[src/rtl/md_particle_packer_if.sv]
// Record input stream and packed AXI-Stream output of the particle packer.
// master is the packer side; slave is the record source / stream sink side.
interface md_particle_packer_if #(
  parameter int AXIS_TDATA_WIDTH      = 512,
  parameter int REC_WIDTH             = 192,
  parameter int STREAMING_TDEST_WIDTH = 16
);
  logic [REC_WIDTH-1:0]             rec_data;
  logic                             rec_valid;
  logic                             rec_ready;
  logic [AXIS_TDATA_WIDTH-1:0]      M_AXIS_k2h_tdata;
  logic [AXIS_TDATA_WIDTH/8-1:0]    M_AXIS_k2h_tkeep;
  logic                             M_AXIS_k2h_tvalid;
  logic                             M_AXIS_k2h_tlast;
  logic [STREAMING_TDEST_WIDTH-1:0] M_AXIS_k2h_tdest;
  logic                             M_AXIS_k2h_tready;

  modport master (
    input  rec_data, rec_valid, M_AXIS_k2h_tready,
    output rec_ready, M_AXIS_k2h_tdata, M_AXIS_k2h_tkeep, M_AXIS_k2h_tvalid,
           M_AXIS_k2h_tlast, M_AXIS_k2h_tdest
  );

  modport slave (
    output rec_data, rec_valid, M_AXIS_k2h_tready,
    input  rec_ready, M_AXIS_k2h_tdata, M_AXIS_k2h_tkeep, M_AXIS_k2h_tvalid,
           M_AXIS_k2h_tlast, M_AXIS_k2h_tdest
  );
endinterface

[src/rtl/md_particle_packer.sv]
// Packs floor(AXIS/REC) particle records per output beat; a completed beat reaches tvalid the next cycle.
// Records stall only while a finished beat waits behind an output register that is held by the sink.
module md_particle_packer #(
  parameter int AXIS_TDATA_WIDTH      = 512,
  parameter int REC_WIDTH             = 192,
  parameter int STREAMING_TDEST_WIDTH = 16,
  parameter int CNT_WIDTH             = 16
) (
  input  logic                             ap_clk,
  input  logic                             ap_rst_n,
  input  logic                             start,
  input  logic [CNT_WIDTH-1:0]             num_records,
  input  logic [STREAMING_TDEST_WIDTH-1:0] dest_id,
  md_particle_packer_if.master             bus,
  output logic                             busy,
  output logic                             done,
  output logic [CNT_WIDTH-1:0]             records_sent,
  output logic [CNT_WIDTH-1:0]             beats_sent
);

  localparam int L         = AXIS_TDATA_WIDTH / REC_WIDTH;
  localparam int KEEP_W    = AXIS_TDATA_WIDTH / 8;
  localparam int REC_BYTES = REC_WIDTH / 8;
  localparam int LW        = $clog2(L + 1);

  localparam logic [1:0] IDLE  = 2'd0;
  localparam logic [1:0] PACK  = 2'd1;
  localparam logic [1:0] FLUSH = 2'd2;
  localparam logic [1:0] DONE  = 2'd3;

  logic [1:0]                       state;
  logic [CNT_WIDTH-1:0]             num_lat;
  logic [STREAMING_TDEST_WIDTH-1:0] dest_lat;

  logic [AXIS_TDATA_WIDTH-1:0] asm_dat;
  logic [LW-1:0]               asm_cnt;
  logic                        asm_full;
  logic                        asm_last;

  logic [AXIS_TDATA_WIDTH-1:0] out_dat;
  logic [KEEP_W-1:0]           out_keep;
  logic                        out_vld;
  logic                        out_last;

  logic                        rec_rdy;
  logic                        rec_hs;
  logic                        out_hs;
  logic                        out_free;
  logic                        last_rec;
  logic                        beat_done;
  logic [LW-1:0]               cnt_inc;
  logic [AXIS_TDATA_WIDTH-1:0] merged;

  function automatic logic [KEEP_W-1:0] keep_for(input logic [LW-1:0] n);
    logic [KEEP_W-1:0] kp;
    kp = '0;
    for (int b = 0; b < KEEP_W; b++) begin
      kp[b] = (b < int'(n) * REC_BYTES);
    end
    return kp;
  endfunction

  assign rec_rdy   = (state == PACK) && !asm_full;
  assign rec_hs    = bus.rec_valid && rec_rdy;
  assign out_hs    = out_vld && bus.M_AXIS_k2h_tready;
  assign out_free  = !out_vld || bus.M_AXIS_k2h_tready;
  assign last_rec  = (records_sent + CNT_WIDTH'(1)) == num_lat;
  assign cnt_inc   = asm_cnt + LW'(1);
  assign beat_done = rec_hs && ((asm_cnt == LW'(L - 1)) || last_rec);

  // Current lanes plus the incoming record dropped into the next free lane.
  always_comb begin
    merged = asm_dat;
    for (int k = 0; k < L; k++) begin
      if (LW'(k) == asm_cnt) begin
        merged[k*REC_WIDTH +: REC_WIDTH] = bus.rec_data;
      end
    end
  end

  always_ff @(posedge ap_clk or negedge ap_rst_n) begin
    if (!ap_rst_n) begin
      state    <= IDLE;
      num_lat  <= '0;
      dest_lat <= '0;
    end else begin
      case (state)
        IDLE: begin
          if (start) begin
            num_lat  <= num_records;
            dest_lat <= dest_id;
            state    <= (num_records == '0) ? DONE : PACK;
          end
        end
        PACK: begin
          if (rec_hs && last_rec) begin
            state <= FLUSH;
          end
        end
        FLUSH: begin
          if (out_hs && out_last) begin
            state <= DONE;
          end
        end
        default: state <= IDLE;
      endcase
    end
  end

  always_ff @(posedge ap_clk or negedge ap_rst_n) begin
    if (!ap_rst_n) begin
      records_sent <= '0;
      beats_sent   <= '0;
    end else if (state == IDLE && start) begin
      records_sent <= '0;
      beats_sent   <= '0;
    end else begin
      if (rec_hs) begin
        records_sent <= records_sent + CNT_WIDTH'(1);
      end
      if (out_hs) begin
        beats_sent <= beats_sent + CNT_WIDTH'(1);
      end
    end
  end

  // Assembly lanes: a completed beat skips straight to the output register when it is free,
  // otherwise it parks here and rec_ready drops until the sink drains.
  always_ff @(posedge ap_clk or negedge ap_rst_n) begin
    if (!ap_rst_n) begin
      asm_dat  <= '0;
      asm_cnt  <= '0;
      asm_full <= 1'b0;
      asm_last <= 1'b0;
    end else if (beat_done) begin
      if (out_free) begin
        asm_dat  <= '0;
        asm_cnt  <= '0;
        asm_full <= 1'b0;
        asm_last <= 1'b0;
      end else begin
        asm_dat  <= merged;
        asm_cnt  <= cnt_inc;
        asm_full <= 1'b1;
        asm_last <= last_rec;
      end
    end else if (rec_hs) begin
      asm_dat <= merged;
      asm_cnt <= cnt_inc;
    end else if (asm_full && out_free) begin
      asm_dat  <= '0;
      asm_cnt  <= '0;
      asm_full <= 1'b0;
      asm_last <= 1'b0;
    end
  end

  always_ff @(posedge ap_clk or negedge ap_rst_n) begin
    if (!ap_rst_n) begin
      out_vld  <= 1'b0;
      out_dat  <= '0;
      out_keep <= '0;
      out_last <= 1'b0;
    end else if (beat_done && out_free) begin
      out_vld  <= 1'b1;
      out_dat  <= merged;
      out_keep <= keep_for(cnt_inc);
      out_last <= last_rec;
    end else if (asm_full && out_free) begin
      out_vld  <= 1'b1;
      out_dat  <= asm_dat;
      out_keep <= keep_for(asm_cnt);
      out_last <= asm_last;
    end else if (out_hs) begin
      out_vld <= 1'b0;
    end
  end

  assign bus.rec_ready         = rec_rdy;
  assign bus.M_AXIS_k2h_tdata  = out_dat;
  assign bus.M_AXIS_k2h_tkeep  = out_keep;
  assign bus.M_AXIS_k2h_tvalid = out_vld;
  assign bus.M_AXIS_k2h_tlast  = out_last;
  assign bus.M_AXIS_k2h_tdest  = dest_lat;

  assign busy = (state == PACK) || (state == FLUSH);
  assign done = (state == DONE);

endmodule

[src/flat_wrapper.sv]
// flat-port wrapper written by rule: the top's interface ports become plain ports
module md_particle_packer_flat 
#(
  parameter int AXIS_TDATA_WIDTH      = 512,
  parameter int REC_WIDTH             = 192,
  parameter int STREAMING_TDEST_WIDTH = 16,
  parameter int CNT_WIDTH             = 16
)
  (ap_clk, ap_rst_n, start, num_records, dest_id, busy, done, records_sent, beats_sent, bus_rec_data, bus_rec_valid, bus_M_AXIS_k2h_tready, bus_rec_ready, bus_M_AXIS_k2h_tdata, bus_M_AXIS_k2h_tkeep, bus_M_AXIS_k2h_tvalid, bus_M_AXIS_k2h_tlast, bus_M_AXIS_k2h_tdest);
  md_particle_packer_if #(.AXIS_TDATA_WIDTH(AXIS_TDATA_WIDTH), .REC_WIDTH(REC_WIDTH), .STREAMING_TDEST_WIDTH(STREAMING_TDEST_WIDTH)) bus_i ();
  input  logic ap_clk;
  input  logic ap_rst_n;
  input  logic start;
  input  logic [CNT_WIDTH-1:0] num_records;
  input  logic [STREAMING_TDEST_WIDTH-1:0] dest_id;
  output logic busy;
  output logic done;
  output logic [CNT_WIDTH-1:0] records_sent;
  output logic [CNT_WIDTH-1:0] beats_sent;
  input wire logic [$bits(bus_i.rec_data)-1:0] bus_rec_data;
  input wire logic [$bits(bus_i.rec_valid)-1:0] bus_rec_valid;
  input wire logic [$bits(bus_i.M_AXIS_k2h_tready)-1:0] bus_M_AXIS_k2h_tready;
  output wire logic [$bits(bus_i.rec_ready)-1:0] bus_rec_ready;
  output wire logic [$bits(bus_i.M_AXIS_k2h_tdata)-1:0] bus_M_AXIS_k2h_tdata;
  output wire logic [$bits(bus_i.M_AXIS_k2h_tkeep)-1:0] bus_M_AXIS_k2h_tkeep;
  output wire logic [$bits(bus_i.M_AXIS_k2h_tvalid)-1:0] bus_M_AXIS_k2h_tvalid;
  output wire logic [$bits(bus_i.M_AXIS_k2h_tlast)-1:0] bus_M_AXIS_k2h_tlast;
  output wire logic [$bits(bus_i.M_AXIS_k2h_tdest)-1:0] bus_M_AXIS_k2h_tdest;
  assign bus_i.rec_data = bus_rec_data;
  assign bus_i.rec_valid = bus_rec_valid;
  assign bus_i.M_AXIS_k2h_tready = bus_M_AXIS_k2h_tready;
  assign bus_rec_ready = bus_i.rec_ready;
  assign bus_M_AXIS_k2h_tdata = bus_i.M_AXIS_k2h_tdata;
  assign bus_M_AXIS_k2h_tkeep = bus_i.M_AXIS_k2h_tkeep;
  assign bus_M_AXIS_k2h_tvalid = bus_i.M_AXIS_k2h_tvalid;
  assign bus_M_AXIS_k2h_tlast = bus_i.M_AXIS_k2h_tlast;
  assign bus_M_AXIS_k2h_tdest = bus_i.M_AXIS_k2h_tdest;
  md_particle_packer #(.AXIS_TDATA_WIDTH(AXIS_TDATA_WIDTH), .REC_WIDTH(REC_WIDTH), .STREAMING_TDEST_WIDTH(STREAMING_TDEST_WIDTH), .CNT_WIDTH(CNT_WIDTH)) u_core (.ap_clk(ap_clk), .ap_rst_n(ap_rst_n), .start(start), .num_records(num_records), .dest_id(dest_id), .bus(bus_i), .busy(busy), .done(done), .records_sent(records_sent), .beats_sent(beats_sent));
endmodule
[config.mk]
export PLATFORM = ihp-sg13g2
export DESIGN_NAME = md_particle_packer_flat
export DESIGN_NICKNAME = d
export VERILOG_FILES = /design/src/rtl/md_particle_packer_if.sv /design/src/rtl/md_particle_packer.sv /design/src/flat_wrapper.sv
export SDC_FILE = /design/constraint.sdc
export NUM_CORES = 2
export LEC_CHECK = 0
export ABC_AREA = 0
export BUFFER_PORTS_ARGS = -buffer_cell sg13g2_buf_1
export CAP_MARGIN = 40
export CELL_PAD_IN_SITES_DETAIL_PLACEMENT = 2
export CELL_PAD_IN_SITES_GLOBAL_PLACEMENT = 2
export CORE_MARGIN = 25
export CORE_UTILIZATION = 33
export DETAILED_ROUTE_END_ITERATION = 8
export GPL_TIMING_DRIVEN = 0
export PLACE_DENSITY = 0.83
export SLEW_MARGIN = 0
export SYNTH_ARGS = -nofsm -noshare
export SYNTH_HDL_FRONTEND = slang
export SYNTH_SLANG_ARGS = --single-unit
[constraint.sdc]
create_clock -name ap_clk -period 1.9 [get_ports ap_clk]
set_clock_uncertainty 0.1 [all_clocks]
set_input_delay 0.475 -clock ap_clk [delete_from_list [all_inputs] [get_ports ap_clk]]
set_output_delay 0.475 -clock ap_clk [all_outputs]
set_load 0.02 [all_outputs]
== After elaboration in Yosys (flattened, before gate mapping) ==
Index checks and enable logic that the tools add are counted.
W data, S select, Z words.

* $lt $le $gt $ge: 128
* $add $sub $neg: 3
* Reduce and logical (&&, ||, !) cells: 27
* Eq/ne operators: 11
* Multiplexer cells: 34
* Multipliers: 2

{| class="wikitable"
|+ Operators with widths
! kind !! count
|-
| $mux W512 || 6
|-
| $lt A7 B32 Y1 const A || 64
|-
| $lt A6 B32 Y1 const A || 32
|-
| $lt A5 B32 Y1 const A || 16
|-
| $mux W192 || 2
|-
| $lt A4 B32 Y1 const A || 8
|-
| $lt A3 B32 Y1 const A || 4
|-
| $mux W64 || 2
|-
| $lt A1 B32 Y1 const A || 2
|-
| $lt A2 B32 Y1 const A || 2
|-
| $mux W16 || 4
|-
| $add A16 B1 Y16 const B || 2
|-
| $eq A16 B16 Y1 || 1
|-
| $logic_not A16 Y1 || 1
|-
| $mux W2 || 8
|-
| $mux W1 || 11
|-
| $logic_and A1 B1 Y1 || 9
|-
| $mul A2 B2 Y4 const B || 2
|-
| $reduce_bool A2 Y1 || 4
|-
| $ne A2 B2 Y1 const B || 3
|-
| $pmux W2 S3 || 1
|-
| $reduce_and A3 Y1 || 2
|-
| $reduce_bool A3 Y1 || 2
|-
| $eq A2 B1 Y1 const B || 2
|-
| 8 further kinds || 15
|}

* Register bits: 1160

== Logic depth before layout (Yosys ltp) ==
* Depth in word-level cells: 6
* Mapped depth: 15
* Depth with buffers taken out: 7

== Least setup slack after synthesis ==
Ideal clock, no wire load.

* Path type: register to register
* Start point: register u_core.records_sent[3]
* End point: register u_core.asm_dat[313]
* Stages on the path, launching flop included: 16
* Period minus slack after synthesis: 2.128 ns
* Arrival: 1.906 ns
* Data required time: 1.678 ns
* Setup slack: -0.228 ns
* Path buffers: 8
* Path through: dfrbpq_1 > buf_8 > and4_1 > buf_4 > and2_1 > buf_1 > mux2_1 > a221oi_1 > buf_2 > nand4_1 > buf_4 > o21ai_1 > buf_8 > buf_16 > buf_16 > o21ai_1

* Longest elaborated chain between the ends: 5

{| class="wikitable"
|+ RTL lines
! what !! RTL line !! RTL
|-
| from (decl) || md_particle_packer.sv:17 || <nowiki>output logic [CNT_WIDTH-1:0] records_sent,</nowiki>
|-
| from (signal assigned) || md_particle_packer.sv:119 || <nowiki>records_sent <= records_sent + CNT_WIDTH'(1);</nowiki>
|-
| $add A16 B1 Y16 (*) || md_particle_packer.sv:67 || <nowiki>assign last_rec = (records_sent + CNT_WIDTH'(1)) == num_lat;</nowiki>
|-
| $eq A16 B16 Y1 (*) || md_particle_packer.sv:67 ||
|-
| $logic_or A1 B1 Y1 (*) || md_particle_packer.sv:69 || <nowiki>assign beat_done = rec_hs && ((asm_cnt == LW'(L - 1)) || last_rec);</nowiki>
|-
| $logic_and A1 B1 Y1 (*) || md_particle_packer.sv:69 ||
|-
| $reduce_bool A3 Y1 (no line) or $mux W512 (tied branches) || - ||
|-
| to (signal assigned) || md_particle_packer.sv:142 || <nowiki>asm_dat <= merged;</nowiki>
|-
| to (signal assigned) || md_particle_packer.sv:148 || <nowiki>asm_dat <= merged;</nowiki>
|-
| to (decl) || md_particle_packer.sv:35 || <nowiki>logic [AXIS_TDATA_WIDTH-1:0] asm_dat;</nowiki>
|}

Mark *: on every way between the ends. The rest lies on a longest branch, timed or not.
A chain may end at the register's enable or synchronous reset.

== Worst setup path after layout ==
* Start point: register u_core.records_sent[1]
* End point: register u_core.asm_dat[89]

Same word-level chain as after synthesis.

==> impl_results.md <==
- Status: finished with violations
- Failing checks: fanout limit, setup timing
- N_taps: 0
- Pin slew with the least headroom to its limit: around 0.53 ns
- FP Rows: 134
- Finished Cell Area: 116600 µm²
- WL/cell: 44.24 µm
- Clk Latency, worst-skew pair: 0.39 ns
- NetSw: between 0.02 and 0.025 W
- Maxcap violations: 0
- Remaining DRCs: 0
- Router iterations before antenna repair: 5
- Final Cycle Share: 152.1%
- PwrDens: 657.1 nW/µm²
- Post-Route WL: 348100 µm
- Utilization after layout: a little under half
- Via count: 52.17k
- Vias per inst: 6.631
- Number of global-route vias before repair: 52.82k
- CP Capture Type: flip-flop
- Fin. Hold Viols: 0
- RSZ-0062 raised after global routing: yes
- Dpl hpwl: 247500 µm
- Sw Ratio: 31.96%
- Die width: around 560 µm
- Pleak: around 9600 nW
- Clk sinks: 843
- Clk pwr share: 20.7%
- Slew headroom: 78.81%
- CTS Buffer Depth: 3
- Syn avg cell area: between 10 and 15 µm²
- Max-fanout violation count: 1
- Chip height: around 560 µm
- Most frequent cells after synthesis: nand3_1, o21ai_1, dfrbpq_1
- Ranking of synthesized cells by area: dfrbpq_1, nand3_1, o21ai_1
- CTS clk-pin slew, worst paths: 0.03 ns
- Final-stage net count: 8090
- Setup_tns: -596.96 ns
- Place WS: -1.365 ns
- Worst VDD drop: 0.01704 V
- First-pass GRT wire length: between 400000 and 500000 µm
- GRT Total Usage: 13.13%
- Worst min path class: input port to flip-flop
- Max Fclk: 346.0 MHz
- Int Pwr: 0.05213 W
- Required @ worst endpoint: between 2 and 2.5 ns
- Design Power: 0.07663 W
- Fillers: between 15k and 20k
- Final ANT Viol Nets: 0
- IO Count: 858
- Share of cells above drive strength 1: 9.497%
- Multi-input logic area: ~33000 µm²
- Pins Over Slew Limit: 0
- Cell taking the most area after synthesis: dfrbpq_1
- Critical path type: flip-flop to flip-flop
- Sequential cell area fraction in the yosys report: 48.24%
- Crit path time final: 2.891 ns
- Post-synthesis cell area: around 86000 µm²
- Initial Utilization: 33.22%
- Top-count cell post-synth: nand3_1
- Register Area: 41310 µm²
- Setup Viol. Count Final: 941
- Largest net degree at the start of global routing: 17
- Worst-path maximum fanout: 5
- Core region area: about 260000 µm²
- CTS tree: built
- Metal4 wire len: 16110 µm
- Combinational Power Share: 31.7%
- H-tree levels: 4
- Crit path DAT: 3.05 ns
- Detailed-routing wirelength on Metal2: 190000 µm
- First DRT Iteration DRCs: 3744
- Cells after synthesis: 5920
- Antenna violations before repair: 7
- YS warnings: 1
- Sequential share of power: 47.6%
- Main flop type after synthesis: dfrbpq_1
- Worst Setup Start Kind: flip-flop
- Final worst slack: -0.9905 ns
- Metal3 WL: 141700 µm
- Total gr overflow: 0
- Synth cell types: 33
- Synth Register Bits: 843
- Placed cell area: 96570 µm²
- Number of port buffers: 728
- Die area: 312900 µm²
- Num CTS Buffers: 123
- Clock Tree Root: buf_16
- Top cell type's share of synthesized area: 48.24%
- Area grow syn2layout: 36.23%
- Gpl congestion: 0.5858
==> path summary, 6_finish.rpt <==
path                                   startpoint                              end  slack, ns  cells past startpoint
max                        u_core.records_sent[1]               u_core.asm_dat[89]      -0.99                     20
min                                    dest_id[1]   u_core.bus.M_AXIS_k2h_tdest[1]       0.19                      2
max reg2reg                u_core.records_sent[1]               u_core.asm_dat[89]      -0.99                     20
min reg2reg                   u_core.asm_dat[251]              u_core.asm_dat[251]       0.20                      2
max in group asynchronous                ap_rst_n              u_core.asm_dat[257]      -0.20                      7
min in group asynchronous                ap_rst_n  u_core.bus.M_AXIS_k2h_tdata[30]       0.87                      3
==> sequential cells by signal (all words and copies together), names as in the netlist <==
name	flops
u_core.records_sent	16
u_core.bus.M_AXIS_k2h_tdest	16
u_core.bus.M_AXIS_k2h_tlast	1
u_core.num_lat	16
u_core.bus.M_AXIS_k2h_tdata	384
u_core.bus.M_AXIS_k2h_tvalid	1
u_core.beats_sent	16
u_core.asm_full	1
u_core.asm_cnt	2
u_core.state	2
u_core.bus.M_AXIS_k2h_tkeep	3
u_core.asm_dat	384
u_core.asm_last	1
==> cell families after synthesis <==
logic type	Yosys count	share of synthesized area, %
flip-flops	843	48.24
AND/OR/NAND/NOR	2460	24.24
other	1	0.008477
buffers and inverters	1326	13.19
XOR/XNOR	31	0.5256
AO/OA/AOI/OAI	1222	13.02
multiplexers	37	0.7842
==> what timing repair did <==
action | in CTS | in global routing
gates cloned | 0 | 0
hold buffers | 7 | 73
endpoints found under the setup margin | 842 | 937
setup buffers | 195 | 116
endpoints found under the hold margin | 7 | 212
resized for setup | 765 | 357
pin swaps | 240 | 158
==> cell usage in the layout (no fill, tap or decap), types with 3 or more instances in the layout <==
cell type,n
a21o_1,7
a21oi_1,162
a21oi_2,46
a221oi_1,4
a22oi_1,6
and2_1,29
and3_1,25
and4_1,3
buf_1,1821
buf_16,428
buf_2,99
buf_4,48
buf_8,105
dfrbpq_1,836
dfrbpq_2,7
dlygate4sd3_1,80
inv_1,564
mux2_1,35
nand2_1,603
nand2b_1,5
nand3_1,1168
nand3b_1,8
nand4_1,14
nor2_1,394
nor2b_1,12
nor3_1,177
nor3_2,3
nor4_1,6
nor4_2,4
o21ai_1,997
or3_1,3
tielo,128
xnor2_1,16
xor2_1,15
==> area by class of cell <==
| class | count | share of cell area [%] |
|---|---|---|
| Antenna cell | 1 | 0.004667 |
| Buffer | 723 | 7.979 |
| Clock buffer | 130 | 5.056 |
| Inverter | 564 | 2.632 |
| Multi-Input combinational cell | 3750 | 28.56 |
| Sequential cell | 843 | 35.42 |
| Tie cell | 128 | 0.7965 |
| Timing Repair Buffer | 1728 | 19.55 |
==> worst max-delay path, cell delays in order, from the launching register on <==
cell,delay (ns)
dfrbpq_2,0.20
buf_8,0.07
nand4_1,0.16
buf_4,0.13
nor4_2,0.16
buf_2,0.12
xnor2_1,0.11
a221oi_1,0.22
buf_2,0.18
buf_1,0.09
nand4_1,0.16
buf_4,0.14
o21ai_1,0.17
buf_8,0.14
buf_8,0.08
buf_16,0.07
buf_16,0.08
buf_16,0.08
buf_16,0.06
buf_1,0.15
o21ai_1,0.09
==> stage by stage <==
stage               instances  hold WS (ns)
finish                   7867        0.1856
global route             7866       0.05974
CTS                      7726      0.002329
detailed placement       7411        0.1937
global placement         6775        0.1840
floorplan                6047        0.1718
==> per-layer routing <==
layer	GRT usage, %	up-vias	share of wire (%)
Metal5	0	-	0.064
Metal4	0.6472	26	4.6
Metal3	19.70	1596	41
Metal2	33.52	26470	55
Metal1	-	24070	-
==> power by group through the flow <==
stage / clock (W) / sequential (W) / combinational (W)
2_1_floorplan: 0 / 0.0377 / 0.0103
3_3_place_gp: 0 / 0.0379 / 0.0196
3_5_place_dp: 0 / 0.0363 / 0.0214
4_1_cts: 0.0157 / 0.0362 / 0.0227
5_1_grt: 0.0165 / 0.0369 / 0.0264
6_report: 0.0159 / 0.0365 / 0.0243
Note: power is estimated with default switching activity, not from simulation.
